## src/rtl/hazard_ctrl.sv

```systemverilog
// Hazard and sequencing controller for a 5-stage MIPS pipeline: load-use and
// branch-operand stalls, branch/jump redirect, data-memory freeze and statistics.
module hazard_ctrl #(
  parameter int TIMEOUT = 16,
  parameter int CW      = 16
) (
  input  logic          clk,
  input  logic          rst_n,
  input  logic [4:0]    id_rs,
  input  logic [4:0]    id_rt,
  input  logic          id_uses_rs,
  input  logic          id_uses_rt,
  input  logic          id_is_branch,
  input  logic          id_branch_taken,
  input  logic          id_jump,
  input  logic          ex_memread,
  input  logic          ex_regwrite,
  input  logic [4:0]    ex_rd,
  input  logic          mem_memread,
  input  logic [4:0]    mem_rd,
  input  logic          dmem_req,
  input  logic          dmem_ack,
  output logic          pc_stall,
  output logic          ifid_stall,
  output logic          ifid_flush,
  output logic          idex_bubble,
  output logic          pipe_freeze,
  output logic          pcsrc_sel,
  output logic          mem_err,
  output logic [CW-1:0] stall_cnt,
  output logic [CW-1:0] flush_cnt
);

  localparam int            WW     = $clog2(TIMEOUT + 1);
  localparam logic [WW-1:0] TO_VAL = WW'(TIMEOUT);

  typedef enum logic [1:0] {
    S_RUN  = 2'd0,
    S_WAIT = 2'd1,
    S_ERR  = 2'd2
  } state_t;

  state_t        r_state, w_state_nxt;
  logic [WW-1:0] r_wait_cnt, w_wait_cnt_nxt;
  logic [CW-1:0] r_stall_cnt, r_flush_cnt;

  logic w_lu, w_bh, w_hz, w_freeze, w_redirect;

  // Register 0 is hard-wired zero, so a write to it can never feed ID.
  function automatic logic f_match(input logic [4:0] r, input logic [4:0] rs,
                                   input logic [4:0] rt, input logic urs,
                                   input logic urt);
    return (r != 5'd0) && ((urs && (r == rs)) || (urt && (r == rt)));
  endfunction

  function automatic logic [CW-1:0] f_sat_inc(input logic [CW-1:0] v, input logic en);
    return (en && (v != {CW{1'b1}})) ? v + CW'(1) : v;
  endfunction

  assign w_lu = ex_memread && f_match(ex_rd, id_rs, id_rt, id_uses_rs, id_uses_rt);
  // Branches resolve in ID, so an EX ALU result or a MEM load is still too late.
  assign w_bh = id_is_branch &&
                ((ex_regwrite && f_match(ex_rd, id_rs, id_rt, id_uses_rs, id_uses_rt)) ||
                 (mem_memread && f_match(mem_rd, id_rs, id_rt, id_uses_rs, id_uses_rt)));
  assign w_hz = w_lu || w_bh;

  assign w_freeze = ((r_state == S_RUN) && dmem_req && !dmem_ack) ||
                    ((r_state == S_WAIT) && !dmem_ack) ||
                    (r_state == S_ERR);

  assign w_redirect = !w_freeze && !w_hz &&
                      ((id_is_branch && id_branch_taken) || id_jump);

  always_comb begin
    w_state_nxt    = r_state;
    w_wait_cnt_nxt = r_wait_cnt;
    case (r_state)
      S_RUN: begin
        if (dmem_req && !dmem_ack) begin
          w_state_nxt    = S_WAIT;
          w_wait_cnt_nxt = WW'(1);
        end
      end
      S_WAIT: begin
        if (dmem_ack) begin
          w_state_nxt    = S_RUN;
          w_wait_cnt_nxt = '0;
        end else if (r_wait_cnt == TO_VAL) begin
          w_state_nxt = S_ERR;
        end else begin
          w_wait_cnt_nxt = r_wait_cnt + WW'(1);
        end
      end
      S_ERR: begin
        w_state_nxt = S_ERR;
      end
      default: begin
        w_state_nxt    = S_RUN;
        w_wait_cnt_nxt = '0;
      end
    endcase
  end

  always_ff @(posedge clk or negedge rst_n) begin
    if (!rst_n) begin
      r_state     <= S_RUN;
      r_wait_cnt  <= '0;
      r_stall_cnt <= '0;
      r_flush_cnt <= '0;
    end else begin
      r_state     <= w_state_nxt;
      r_wait_cnt  <= w_wait_cnt_nxt;
      r_stall_cnt <= f_sat_inc(r_stall_cnt, pc_stall);
      r_flush_cnt <= f_sat_inc(r_flush_cnt, ifid_flush);
    end
  end

  assign pipe_freeze = w_freeze;
  assign pc_stall    = w_freeze || w_hz;
  assign ifid_stall  = w_freeze || w_hz;
  assign idex_bubble = !w_freeze && w_hz;
  assign pcsrc_sel   = w_redirect;
  assign ifid_flush  = w_redirect;
  assign mem_err     = (r_state == S_ERR);
  assign stall_cnt   = r_stall_cnt;
  assign flush_cnt   = r_flush_cnt;

endmodule

```

## config.mk

```make
export PLATFORM = ihp-sg13g2
export DESIGN_NAME = hazard_ctrl
export DESIGN_NICKNAME = d
export VERILOG_FILES = /design/src/rtl/hazard_ctrl.sv
export SDC_FILE = /design/constraint.sdc
export NUM_CORES = 1
export LEC_CHECK = 0
export BUFFER_PORTS_ARGS = -buffer_cell sg13g2_buf_2
export CORE_MARGIN = 24
export CORE_UTILIZATION = 45
export DETAILED_ROUTE_END_ITERATION = 8
export PLACE_DENSITY_LB_ADDON = 0.25
export SLEW_MARGIN = 0
export SYNTH_ARGS = -nofsm -noshare
export SYNTH_HDL_FRONTEND = slang
export SYNTH_SLANG_ARGS = --single-unit
```

## constraint.sdc

```tcl
create_clock -name clk -period 1.4 [get_ports clk]
set_clock_uncertainty 0.05 [all_clocks]
set_input_delay 0 -clock clk [delete_from_list [all_inputs] [get_ports clk]]
set_output_delay 0 -clock clk [all_outputs]
set_load 0.01 [all_outputs]
```

==> impl_metrics.tcl, run 1 <==
set metrics [dict create \
    status "finished, violations left" \
    violations "negative setup slack" \
    synth_comb_area_leader "simple AND/OR/NAND/NOR gates" \
    rows 23 \
    slew_headroom 0.892 \
    die_area_mm2 0.0199 \
    worst-r2r-setup-slack_ns -0.0001 \
    whs_ns 0.146 \
    cts_root_buf "buf_4" \
    nWellTaps 0 \
    synth.distinct_cells 26 \
    crit_type "flip-flop to flip-flop" \
    p_leak_uw 0.208 \
    rr_worst_depth 8 \
    synthesis.area_mm2 0.00390 \
    io_buffers 70 \
    synth_top_area_share 0.490 \
    grt_overflow 0 \
    die_w_um 141 \
    drt-total-wl_mm 8.79 \
    synth_seq_cells 39 \
    worstReg2RegStart "stall_cnt[1]" \
    clock-sinks 39 \
    drv_cap 0 \
    power_density_mw_per_mm2 617 \
    grt_start_max_net_pins 9 \
    clock_path_buffers 2 \
    finalHoldViolations 0 \
    grt_use_total 0.0603 \
    viasPerCell 5.48 \
    fmax_mhz 714 \
    maxSlewViolCount 0 \
    final_cell_mix "buf_2 (77), dfrbpq_1 (38), buf_1 (38)" \
    min_from "id_jump" \
    finalSetupTns_ns -0.000119 \
    critPathLaunch "stall_cnt[1]" \
    clock_latency_ns 0.23 \
    start_util 0.484 \
    cp_max_fo 4 \
    cts_buffers 9 \
    vdd_drop_max_mv 7.37 \
    arrival_ns 1.46 \
    synth.avg_cell_area_um2 17.0 \
    holdPathStages 4 \
    dieHeight_um 141 \
    syn-num-nets 262 \
    grt_pass1_wl_mm 12.9 \
    coreArea_mm2 0.00805 \
    dp_hpwl_mm 7.05 \
    drt_iter0_drc 133 \
    synth-xor-area-share 0.186 \
    cts_tree "done" \
    syn-instance-count 230 \
    worst-slew-pin-transition_ns 0.271 \
    setup_viol 1 \
    synth_top_cell_by_area "dfrbpq_1" \
    grt_pass1_vias 1975 \
    synth_seq_area_share 0.490 \
    first_pass_iters 4 \
    htreeDepth 3 \
    fin_crit_sh 1.00 \
    reg2reg_to "stall_cnt[9]" \
    worstPathRequired_ns 1.46 \
    post_drt_wl_per_cell_um 24.8 \
    hold_path_class "input pin to flip-flop" \
    synth_compound_area_frac 0.0460 \
    finalNetCount 388 \
    holdPathEnd "flush_cnt[15]" \
    drcViolationCount 0 \
    drv_fanout 0 \
    drive_above_1_share 0.307 \
    n_antenna_cell 0 \
    gp_congestion 0.505 \
    io_pins 71 \
    antenna_found_initial 0 \
    ys.warnings.count 1 \
    synth_simple_gate_area_frac 0.225 \
    worstSetupEndpointType "flip-flop" \
    path_clk_slew_ns 0.04 \
    mostFrequentLayoutCell "buf_2" \
    rsz0062_at_grt "yes" \
    start_kind "flip-flop" \
    synthMuxAreaShare 0.0140 \
    finalCoreUtilization 0.641 \
    drtAntennaViolNets 0 \
    setup_ws_ns -0.000119 \
    syn2layout_area_growth_pct 32.3 \
    vias 1946 \
    synth_area_leaders "dfrbpq_1 (49%), xor2_1 (11%), xnor2_1 (7.4%)" \
    post-route-min-period_ns 1.40 \
]
## state kept, by name (all words and copies together), names as in the netlist
signal and count:
r_state 2, r_wait_cnt 5, stall_cnt 16, flush_cnt 16
## logic make-up (layout without fill, tap and decap cells)
kind of cell              Yosys count  in the layout
and+or+nand+nor                    96             96
xor gates and xnor gates           50             50
DFF                                39             39
buffers and inverters              24            149
AOI/OAI and AO/OA                  18             18
muxes                               3              3
## cell usage after synthesis (all sizes together)
cell     n
nor2    22
and4     1
buf      5
or2      4
nand2   11
nor4     9
a22oi    3
and3     2
and2     5
nand4    6
xor2    30
dfrbpq  39
a21o     3
mux2     3
nand3   11
a21oi    8
xnor2   20
nor2b    3
nor3    15
inv     19
nand2b   5
o21ai    4
or3      2
## stage by stage
step	power (uW)	setup slack [ns]	instances	area, um2
finish	3190	-0.000119	355	5160
global route	3350	-0.0789	355	5160
CTS	3150	0.00324	346	4960
detailed placement	2670	-0.0252	328	4730
global placement	2650	0.00666	328	4730
floorplan	2290	0.000811	230	3900
## power by group
group	internal (uW)	switching, uW
clock network	237	242
logic	375	407
registers	1820	103
total	2430	751
## worst max path at each step
stage	end	slack, ns	cells after the start
floorplan	flush_cnt[12]	0.0008	8
global placement	flush_cnt[14]	0.007	8
detailed placement	flush_cnt[2]	-0.03	8
CTS	stall_cnt[12]	0.003	8
global route	stall_cnt[12]	-0.08	8
finish	stall_cnt[9]	-0.0001	8
## area by class of cell
cell class                      instances  area [um2]
Clock buffer                            9         131
Timing Repair Buffer                  120        1060
Sequential cell                        39        1910
Multi-Input combinational cell        167        1950
Inverter                               19         103
Clock inverter                          1        5.44
Fill cell                             422        2890
## routing by layer
| metal | up-vias | routed length (um) | global-route usage |
|---|---|---|---|
| Metal1 | 1051 | - | - |
| Metal2 | 852 | 5080 | 0.163 |
| Metal3 | 43 | 3410 | 0.0849 |
| Metal4 | 0 | 299 | 0.00304 |
| Metal5 | - | 0 | 0 |
## worst max-delay path, stage by stage (launching register included)
cell and delay [ns]:
dfrbpq_1 0.19, nand3_1 0.11, or2_1 0.16, nor4_2 0.27
nor3_2 0.09, nor3_2 0.15, buf_2 0.13, nor3_1 0.04
xor2_1 0.09
## repair_timing
action                                  4_1_cts  5_1_grt
hold endpoints to repair                      4        0
endpoints found under the setup margin       14       31
hold buffers                                  3        0
setup buffers                                 5       10
resized for setup                             1       24
gates cloned                                  0        0
pin swaps                                     3       10
Power figures use the tool's default switching activity.
==> inputs of run 2 (changes only) <==
TNS_END_PERCENT = 10   (was default)
==> impl_metrics.tcl, run 2 (synthesis gave the netlist of run 1 again) <==
set metrics [dict create \
    first_pass_iters 4 \
    hold_path_class "input pin to flip-flop" \
    worstSetupEndpointType "flip-flop" \
    finalSetupTns_ns 0 \
    cts_buffers 9 \
    io_pins 71 \
    seqCellArea_mm2 0.00191 \
    post_drt_wl_per_cell_um 24.2 \
    mostFrequentLayoutCell "buf_2" \
    cp_num_buf_inv 1 \
    die_area_mm2 0.0199 \
    clock_path_buffers 2 \
    slew_headroom 0.901 \
    finalHoldViolations 0 \
    rsz0062_at_grt "yes" \
    drcViolationCount 0 \
    finalNetCount 388 \
    routed-wl-metal4_um 256 \
    n_antenna_cell 0 \
    die_w_um 141 \
    power_uw 3160 \
    viasPerCell 5.35 \
    cpMostUsedCell "nor3_2" \
    grt_overflow 0 \
    path_clk_slew_ns 0.04 \
    dieHeight_um 141 \
    coreArea_mm2 0.00805 \
    setup_viol 0 \
    grt_pass1_wl_mm 13.0 \
    drt-total-wl_mm 8.59 \
    fin_crit_sh 0.951 \
    slowest_delay_ns 0.24 \
    wl_metal2_mm 5.08 \
    gp_congestion 0.495 \
    post-route-min-period_ns 1.33 \
    start_util 0.484 \
    fmax_mhz 751 \
    drv_fanout 0 \
    worst-slew-pin-transition_ns 0.249 \
    cts_tree "done" \
    grt_pass1_vias 2013 \
    final_cell_mix "buf_2 (75), buf_1 (42), dfrbpq_1 (38)" \
    maxSlewViolCount 0 \
    rows 23 \
    vdd_drop_max_mv 5.10 \
    drive_above_1_share 0.273 \
    power_density_mw_per_mm2 622 \
    drt_iter0_drc 130 \
    crit_type "flip-flop to flip-flop" \
    arrival_ns 1.38 \
    fin_area_mm2 0.00509 \
    clock-sinks 39 \
    status "completed" \
    antenna_found_initial 0 \
    p_leak_uw 0.210 \
    fillCellCount 431 \
    nWellTaps 0 \
    htreeDepth 3 \
    clock_latency_ns 0.22 \
    worstPathRequired_ns 1.45 \
    start_kind "flip-flop" \
    vias 1901 \
    syn2layout_area_growth_pct 30.4 \
    io_buffers 70 \
    wl_metal3_mm 3.26 \
    grt_start_max_net_pins 9 \
    cts_root_buf "buf_4" \
    dpl-instance-area_mm2 0.00478 \
    cp_slowest_cell "nor4_2" \
    grt_use_total 0.0605 \
    multi_input_area_mm2 0.00189 \
    drv_cap 0 \
    cp_max_fo 4 \
    drtAntennaViolNets 0 \
    dp_hpwl_mm 7.17 \
    path_cells "nand3_1 -> or2_1 -> nor4_2 -> nor3_2 -> nor3_2 -> buf_1 -> nor2_1 -> xnor2_1" \
    worst_path_dominant_cell_family "simple AND/OR/NAND/NOR gates" \
]
==> run 2: cell count changes in the layout (fill, tap and decap cells not counted), moves of 2 or more <==
cell | previous run | this run
nor2_1 | 17 | 22
nor3_2 | 11 | 8
buf_1 | 38 | 42
nor3_1 | 4 | 7
nor2_2 | 5 | 0
buf_2 | 77 | 75
==> run 2: path summary, 6_finish.rpt <==
kind	from	end	slack, ns	cells after the start
worst min-delay path	dmem_ack	r_wait_cnt[2]	0.008	4
worst max register to register	stall_cnt[1]	stall_cnt[5]	0.07	8
worst min register to register	flush_cnt[13]	flush_cnt[13]	0.24	1
max in group asynchronous	rst_n	r_wait_cnt[4]	0.69	3
min in group asynchronous	rst_n	flush_cnt[1]	0.32	2
worst max-delay path	stall_cnt[1]	stall_cnt[5]	0.07	8
==> run 2: area by class of cell <==
| class | count | area share |
|---|---|---|
| clock buffers | 9 | 0.0257 |
| repair buffers | 120 | 0.205 |
| clock inverters | 1 | 0.00107 |
| flip-flops and latches | 39 | 0.376 |
| multi-input cells | 167 | 0.372 |
| inverters | 19 | 0.0207 |
==> run 2: routing by layer <==
layer,share of wire,GRT usage
Metal5,0,0
Metal4,0.030,0.00397
Metal3,0.38,0.0852
Metal2,0.59,0.162
==> run 2: where the power goes <==
part	internal [uW]	switching [uW]
logic	364	395
clock network	237	243
registers	1820	101
==> run 2: repair_timing <==
action / in CTS / in global routing
endpoints found under the setup margin: 7 / 24
gates resized for setup: 1 / 12
gates cloned: 0 / 0
pin swaps: 1 / 8
setup buffers: 0 / 10
hold endpoints to repair: 3 / 0
hold buffers: 2 / 0
==> run 2: through the flow <==
stage	hold WS, ns	setup slack (ns)	util	std cells
2_1_floorplan	0.0470	-0.0148	-	230
3_3_place_gp	0.179	0.0123	0.594	333
3_5_place_dp	0.182	-0.00873	0.594	333
4_1_cts	0.000975	0.00560	0.615	345
5_1_grt	0.0338	-0.0116	0.632	355
6_report	0.00801	0.0680	0.632	355
==> run 2: worst min-delay path, cell delays in order <==
cell and delay [ns]:
buf_2 0.06, o21ai_1 0.07, o21ai_1 0.07, nor2_1 0.04
==> inputs of run 3 (changes only) <==
CELL_PAD_IN_SITES_DETAIL_PLACEMENT = 1   (was default)
CELL_PAD_IN_SITES_GLOBAL_PLACEMENT = 1   (was default)
CORE_UTILIZATION = 37   (was 45)
==> impl_metrics.tcl, run 3 (synthesis gave the netlist of run 1 again) <==
set metrics [dict create \
    arrival_ns 1.44 \
    die_area_mm2 0.0227 \
    first_pass_iters 4 \
    cp_slowest_cell "nor4_2" \
    mostFrequentLayoutCell "buf_2" \
    drtAntennaViolNets 0 \
    vias 1924 \
    finalHoldViolations 0 \
    clock_path_buffers 2 \
    post_drt_wl_per_cell_um 26.7 \
    htreeDepth 3 \
    die_w_um 151 \
    path_cells "nand3_1 -> or2_1 -> nor4_2 -> nor2_1 -> nor3_2 -> buf_8 -> nor3_2 -> xor2_1" \
    worst_path_dominant_cell_family "simple AND/OR/NAND/NOR gates" \
    hold_path_class "input pin to flip-flop" \
    setup_viol 0 \
    wl_metal3_mm 4.26 \
    status "completed" \
    post_layout_nonfiller_instances 355 \
    coreArea_mm2 0.0100 \
    drive_above_1_share 0.301 \
    clock-sinks 39 \
    viasPerCell 5.42 \
    nWellTaps 0 \
    p_leak_uw 0.298 \
    drv_cap 0 \
    wl_metal2_mm 5.17 \
    drv_fanout 0 \
    gp_congestion 0.557 \
    place_ws_ns -0.0537 \
    cp_max_fo 8 \
    fin_crit_sh 0.988 \
    drt_iter0_drc 112 \
    dieHeight_um 151 \
    maxSlewViolCount 0 \
    grt_pass1_wl_mm 14.5 \
    vdd_drop_max_mv 4.57 \
    finalCoreUtilization 0.512 \
    grt_start_max_net_pins 9 \
    grt_use_total 0.0584 \
    fmax_mhz 723 \
    cts_buffers 9 \
    drt-total-wl_mm 9.49 \
    syn2layout_area_growth_pct 31.9 \
    setup_ws_ns 0.0174 \
    start_util 0.388 \
    cpMostUsedCell "nor3_2" \
    crit_type "flip-flop to flip-flop" \
    finalNetCount 388 \
    worstPathRequired_ns 1.45 \
    start_kind "flip-flop" \
    io_buffers 70 \
    routed-wl-metal4_um 61 \
    rows 26 \
    cts_root_buf "buf_4" \
    cp_num_buf_inv 1 \
    worstSetupEndpointType "flip-flop" \
    io_pins 71 \
    rsz0062_at_grt "yes" \
    post-route-min-period_ns 1.38 \
    antenna_found_initial 0 \
    final_cell_mix "buf_2 (73), buf_1 (42), dfrbpq_1 (36)" \
    slowest_delay_ns 0.26 \
    power_density_mw_per_mm2 622 \
    n_antenna_cell 0 \
    drcViolationCount 0 \
    cts_tree "done" \
    grt_overflow 0 \
    worst-slew-pin-transition_ns 0.254 \
    dp_cells 334 \
    dp_hpwl_mm 7.63 \
    path_clk_slew_ns 0.04 \
    slew_headroom 0.899 \
    clock_latency_ns 0.23 \
    grt_pass1_vias 2132 \
]
run 3: worst paths after layout:
| check | start | end | slack (ns) | cells past startpoint |
|---|---|---|---|---|
| worst max-delay path | stall_cnt[2] | stall_cnt[2] | 0.02 | 8 |
| worst min-delay path | dmem_ack | r_wait_cnt[3] | 0.03 | 4 |
| worst max register to register | stall_cnt[2] | stall_cnt[2] | 0.02 | 8 |
| worst min register to register | stall_cnt[4] | stall_cnt[4] | 0.24 | 1 |
| max in group asynchronous | rst_n | stall_cnt[13] | 0.56 | 4 |
| min in group asynchronous | rst_n | r_wait_cnt[3] | 0.34 | 2 |
run 3: layer usage:
metal   up-vias  share of wire  GRT usage
Metal1     1050              -          -
Metal2      864           0.54      0.148
Metal3       10           0.45     0.0921
Metal4        0         0.0064          0
Metal5        -              0          0
run 3: report_power, final:
group / total (uW) / internal (uW) / switching [uW]
registers: 1920 / 1830 / 97.2
clock network: 486 / 237 / 248
logic: 790 / 375 / 414
run 3: final cells by class:
type / instances / area, um2
flip-flops and latches: 39 / 1920
clock buffers: 9 / 131
repair buffers: 120 / 1050
clock inverters: 1 / 5.44
inverters: 19 / 105
multi-input cells: 167 / 1940
fillers: 713 / 4900
run 3: per-stage QoR:
step	hold slack [ns]	power (uW)	setup TNS, ns	cell area [um2]
2_1_floorplan	0.0470	2290	-0.0502	3900
3_3_place_gp	0.204	2670	0	4790
3_5_place_dp	0.214	2690	-0.129	4790
4_1_cts	0.0224	3190	0	4970
5_1_grt	0.0309	3390	-0.940	5150
6_report	0.0346	3200	0	5150
run 3: worst min-delay path, stage by stage:
cell and delay, ns:
buf_2 0.07, o21ai_1 0.08, o21ai_1 0.08, nor2_1 0.05
run 3: timing repair:
action / 4_1_cts / 5_1_grt
hold endpoints to repair: 6 / 0
endpoints found under the setup margin: 5 / 26
gates resized for setup: 1 / 23
pin swaps: 1 / 14
setup buffers: 1 / 8
hold buffers: 2 / 0
